--- config.mk ---
export PLATFORM = asap7
export DESIGN_NAME = axis_width_conv_wide_narrow
export DESIGN_NICKNAME = d
export VERILOG_FILES = /design/src/rtl/axis_wc_pkg.sv /design/src/rtl/axis_width_conv_wide_narrow.sv
export SDC_FILE = /design/constraint.sdc
export NUM_CORES = 1
export LEC_CHECK = 0
export BUFFER_PORTS_ARGS = -buffer_cell BUFx2_ASAP7_75t_R
export CORE_UTILIZATION = 57
export CORNER = BC
export CTS_CLUSTER_SIZE = 16
export DETAILED_ROUTE_END_ITERATION = 6
export PLACE_DENSITY_LB_ADDON = 0.1
export SYNTH_ARGS = -nofsm -noshare
export SYNTH_HDL_FRONTEND = slang
export SYNTH_SLANG_ARGS = --single-unit
export TNS_END_PERCENT = 5
--- constraint.sdc ---
# times in ps, capacitances in fF
create_clock -name clk -period 460 [get_ports clk]
set_input_delay 92 -clock clk [delete_from_list [all_inputs] [get_ports clk]]
set_output_delay 92 -clock clk [all_outputs]
set_load 1 [all_outputs]
--- src/rtl/axis_wc_pkg.sv ---
// Shared definitions for the AXI-stream width converters.
// Handshake: source raises tvalid, sink pulses tnext when it takes the word.
package axis_wc_pkg;

    // Width of the bit_count status port on both converters.
    localparam int unsigned BIT_COUNT_W = 16;

    // Slice-pointer width; never narrower than one bit.
    function automatic int unsigned ptr_width(input int unsigned kn);
        return (kn < 2) ? 1 : $clog2(kn);
    endfunction

    // Wide width must be a whole number (>= 2) of narrow slices.
    function automatic bit widths_ok(input int unsigned m,
                                     input int unsigned n);
        return (n != 0) && (m % n == 0) && (m / n >= 2);
    endfunction

endpackage

--- src/rtl/axis_width_conv_wide_narrow.sv ---
// Wide-to-narrow stream converter: each M-bit word leaves as M/N N-bit
// slices, MSB slice first, through a two-page ping-pong buffer.
// Ports:
//   clk, rst            clock, synchronous active-low reset
//   s_axis_*            wide input  (tdata M, tfirst, tvalid, tnext out)
//   m_axis_*            narrow output (tdata N, tfirst, tvalid, tnext in)
//   bit_count           buffered bits not yet emitted
module axis_width_conv_wide_narrow
    import axis_wc_pkg::*;
#(
    parameter int unsigned M = 8,
    parameter int unsigned N = 4
) (
    input  logic                   clk,
    input  logic                   rst,
    output logic                   s_axis_tnext,
    input  logic [M-1:0]           s_axis_tdata,
    input  logic                   s_axis_tfirst,
    input  logic                   s_axis_tvalid,
    input  logic                   m_axis_tnext,
    output logic [N-1:0]           m_axis_tdata,
    output logic                   m_axis_tfirst,
    output logic                   m_axis_tvalid,
    output logic [BIT_COUNT_W-1:0] bit_count
);

    localparam int unsigned KN = M / N;
    localparam int unsigned PW = ptr_width(KN);
    localparam logic [PW-1:0] PTR_TOP = PW'(KN - 1);

    if (!widths_ok(M, N)) begin : g_bad_widths
        $error("axis_width_conv_wide_narrow: M must be a multiple of N with M/N >= 2");
    end

    typedef struct packed {
        logic [1:0][M-1:0] page;
        logic [1:0]        first;
        logic [1:0]        occ;
        logic              wr_page;
        logic              rd_page;
        logic [PW-1:0]     rd_ptr;
    } register_t;

    localparam register_t R_RST = '{
        page:    '0,
        first:   '0,
        occ:     '0,
        wr_page: 1'b0,
        rd_page: 1'b0,
        rd_ptr:  PTR_TOP
    };

    register_t r_q, r_d;

    logic full, empty;
    logic wr_fire, rd_fire;
    logic [KN-1:0][N-1:0] rd_slices;
    logic [BIT_COUNT_W-1:0] held_bits, sent_bits;

    // Occupancy comes only from flops, so a page freed this cycle is
    // refilled next cycle; the second page covers the gap.
    assign full  = &r_q.occ;
    assign empty = ~|r_q.occ;

    assign s_axis_tnext  = s_axis_tvalid && !full && rst;
    assign m_axis_tvalid = !empty && rst;

    assign wr_fire = s_axis_tnext;
    assign rd_fire = m_axis_tnext && m_axis_tvalid;

    assign rd_slices     = r_q.page[r_q.rd_page];
    assign m_axis_tdata  = rst ? rd_slices[r_q.rd_ptr] : '0;
    assign m_axis_tfirst = rst && r_q.first[r_q.rd_page]
                               && (r_q.rd_ptr == PTR_TOP);

    // Bits in occupied pages minus slices already sent from the read page.
    assign held_bits = BIT_COUNT_W'(M)
                     * BIT_COUNT_W'({1'b0, r_q.occ[0]} + {1'b0, r_q.occ[1]});
    assign sent_bits = BIT_COUNT_W'(N) * BIT_COUNT_W'(PTR_TOP - r_q.rd_ptr);
    assign bit_count = (rst && !empty) ? held_bits - sent_bits : '0;

    always_comb begin
        r_d = r_q;
        if (wr_fire) begin
            r_d.page[r_q.wr_page]  = s_axis_tdata;
            r_d.first[r_q.wr_page] = s_axis_tfirst;
            r_d.occ[r_q.wr_page]   = 1'b1;
            r_d.wr_page            = ~r_q.wr_page;
        end
        // A write never targets the read page while it is occupied.
        if (rd_fire) begin
            if (r_q.rd_ptr != '0) begin
                r_d.rd_ptr = r_q.rd_ptr - 1'b1;
            end else begin
                r_d.rd_ptr           = PTR_TOP;
                r_d.occ[r_q.rd_page] = 1'b0;
                r_d.rd_page          = ~r_q.rd_page;
            end
        end
    end

    always_ff @(posedge clk) begin
        if (!rst) begin
            r_q <= R_RST;
        end else begin
            r_q <= r_d;
        end
    end

endmodule
==> key figures <==
Status
  – Status: finished, final reports clean

Placement
  – Dpl hpwl: 224.1 um
  – Total placed instance area: 19.48 um2
  – Dpl ws: 153.4 ps
  – GPL Wtd Cong: 0.4741
  – Port bufs: 22

GRT
  – First-pass GRT wire length: 522 um
  – Largest net degree at the start of global routing: 32
  – Total global routing overflow: 0
  – Vias in the first global route: 1265
  – GR Util All Layers: 0.06575

Synthesis
  – Yosys cell types: 21
  – Top cells by count, synth: OA211x2 (28), DFFHQNx1 (23), INVx1 (23), AO21x1 (20), BUFx2 (19)
  – Largest family of logic cells by synthesized area: compound AO/OA/AOI/OAI gates
  – Synth area leader: DFFHQNx1
  – Share of the synthesized area in the top cell type: 0.3665
  – Area share of fa/ha/maj cells after synthesis: 0
  – Top cells by area, synth: DFFHQNx1 (37%), OA211x2 (18%), AO21x1 (9.6%), BUFx2 (7.6%), INVx1 (5.5%)
  – Post-synthesis compound-gate area fraction: 0.3442
  – Most common cell in the synthesized netlist: OA211x2
  – Primary FF master, synth: DFFHQNx1
  – Xor and xnor area share after synthesis: 0.008765
  – Number of synthesized register bits: 23
  – Seq/Total Area, Yosys: 0.3665
  – Post-Syn Instances: 152
  – Simple-gate area share of the yosys netlist: 0.1076
  – Synth Area per Inst: 0.1204 um2
  – Mapped Area: 18.30 um2
  – Synth warn: 1
  – Share of flip-flops with an asynchronous set or reset: 0

Drt
  – Final routed DRC violation total: 0
  – Wire length on M2: 122 um
  – Post-route ant nets: 0
  – Via count: 1297
  – Final WL: 312 um
  – Pre-antenna DRT Iters: 2
  – M3 wire len: 147 um
  – DR WL/cell: 1.522 um
  – Vias per std cell: 6.327
  – Max Used Layer: M5
  – Wire length on M4: 24 um
  – Iteration-0 DRC Markers: 60

Layout
  – N_diodes: 0
  – Share of cells above drive strength 1: 0.3818
  – Max reg flops: 23
  – Final net count: 179
  – Area grow syn2layout: 8.047%
  – Final Instance Area: 19.77 um2
  – Biggest register: r_q
  – Biggest regs: r_q x23

Worst setup path
  – Critical Path, Cell by Cell: BUFx2 > INVx1 > OR4x2 > INVx1 > BUFx2
  – Critical path launch point type: input pin
  – Crit-path max FO: 31
  – Worst path arrival time: 218 ps
  – Crit Path Class: input pin to output pin
  – Crit-path slowest cell: OR4x2
  – Crit-path max cell delay: 35 ps
  – Worst Path Required: 368 ps
  – Crit. End Element: output pin

Pwr
  – Cell Int Power: 0.1075 mW
  – Reg power frac: 0.575
  – Sw Ratio: 0.2723
  – Worst vdd ir: 3.699 mV
  – Switching power: 0.04023 mW
  – Pwr/cell area: 7473 nW/um2
  – Clock power share: 0.232
  – Total power: 0.1478 mW
  – Leak: 11.58 nW
  – Combinational group share of total power: 0.193

CTS
  – Clock transition at path regs: 27 ps
  – Root Buffer Master: BUFx2
  – # hold bufs at CTS: 0
  – H-tree depth: 1
  – Maximum clock path buffer count: 2
  – CTS sink cnt: 23
  – # Post-CTS Setup Buffers: 0
  – # resized after CTS: 0
  – TritonCTS clock tree: built
  – CTS Buf Count: 3
  – Clock Latency Late Sink: 35 ps

Timing
  – Slew Limit Fails: 0
  – Setup ws final: 150.3 ps
  – RSZ-0062 raised after global routing: no
  – Setup TNS: 0 ps
  – Worst Tran Pin Value: 136.6 ps
  – Slew HR: 0.5731
  – Hold Vio Cnt, Final: 0
  – Achievable Freq: 3229 MHz
  – Final Critical Period: 309.7 ps
  – Tcrit/Tclk final: 0.6732
  – Setup-failing EPs final: 0
  – Clock Skew: 2.965 ps

Die
  – Initial Util: 0.6034
  – DIE WIDTH: 7.665 um
  – Std cell rows: 20
  – Die area: 58.75 um2
  – I/O pin count: 36
  – Core area: 30.33 um2
  – Die Span Y: 7.665 um

Worst hold path
  – Min-Delay Path Class: flop to flop

Flow run
  – Maxcap violations: 0
[through the flow]
step | std cells | util | hold slack (ps)
2_1_floorplan | 164 | - | 49.76
3_3_place_gp | 201 | 0.6423 | 52.27
3_5_place_dp | 201 | 0.6423 | 53.51
4_1_cts | 205 | 0.6519 | 54.53
5_1_grt | 205 | 0.6519 | 56.89
6_report | 205 | 0.6519 | 54.68
[logic make-up after synthesis]
kind of cell / after synthesis
flops: 23
compound gates: 57
other cells: 1
simple gates: 22
buf+inv: 48
xor+xnor: 1
[per-layer routing]
layer | vias to the layer above | track usage
M4 | 27 | 0.02403
M2 | 687 | 0.1434
M3 | 65 | 0.1313
M7 | - | 0
M6 | 0 | 0
M5 | 0 | 0.02237
M1 | 518 | -
[final timing paths]
check	startpoint	to	slack (ps)	depth (start not counted)
setup / recovery	rst	bit_count[4]	150	5
hold / removal	r_q[4]$_SDFF_PN0_	r_q[4]$_SDFF_PN0_	55	1
setup reg to reg	r_q[2]$_SDFFE_PN0P_	r_q[6]$_SDFFE_PN0P_	264	3
hold reg to reg	r_q[4]$_SDFF_PN0_	r_q[4]$_SDFF_PN0_	55	1
[power by group through the flow]
stage | combinational [mW] | sequential [mW] | clock [mW]
floorplan | 0.0289 | 0.0858 | 0
global placement | 0.0281 | 0.0879 | 0
detailed placement | 0.0283 | 0.0879 | 0
CTS | 0.0285 | 0.0849 | 0.0344
global route | 0.0300 | 0.0853 | 0.0365
finish | 0.0285 | 0.0849 | 0.0343
[placed cells by master, fill, tap and decap left out, drive strengths merged]
cell / netlist / layout
OAI21: 1 / 1
TIELO: 1 / 13
INV: 23 / 23
XOR2: 1 / 1
NAND2: 11 / 11
OA211: 28 / 28
DFFHQN: 23 / 23
AOI221: 2 / 2
AND2: 2 / 2
AND4: 1 / 1
AND3: 4 / 4
OA21: 4 / 4
BUF: 25 / 26
OR4: 1 / 1
OR2: 1 / 1
AOI211: 2 / 2
NOR2: 2 / 2
AO21: 20 / 20
[worst max-delay path, delay by kind of cell]
family	cells	cell delay (ps)
simple gates	1	35
buf+inv	4	83
[final cells by class]
cell class / count / area, um2
fillers: 179 / 10.56
inverters: 23 / 1.006
clock buffers: 4 / 0.2916
flip-flops and latches: 23 / 6.707
well taps: 40 / 1.166
multi-input cells: 80 / 8.427
tie cells: 13 / 0.5686
repair buffers: 22 / 1.604
Power figures use the tool's default switching activity.
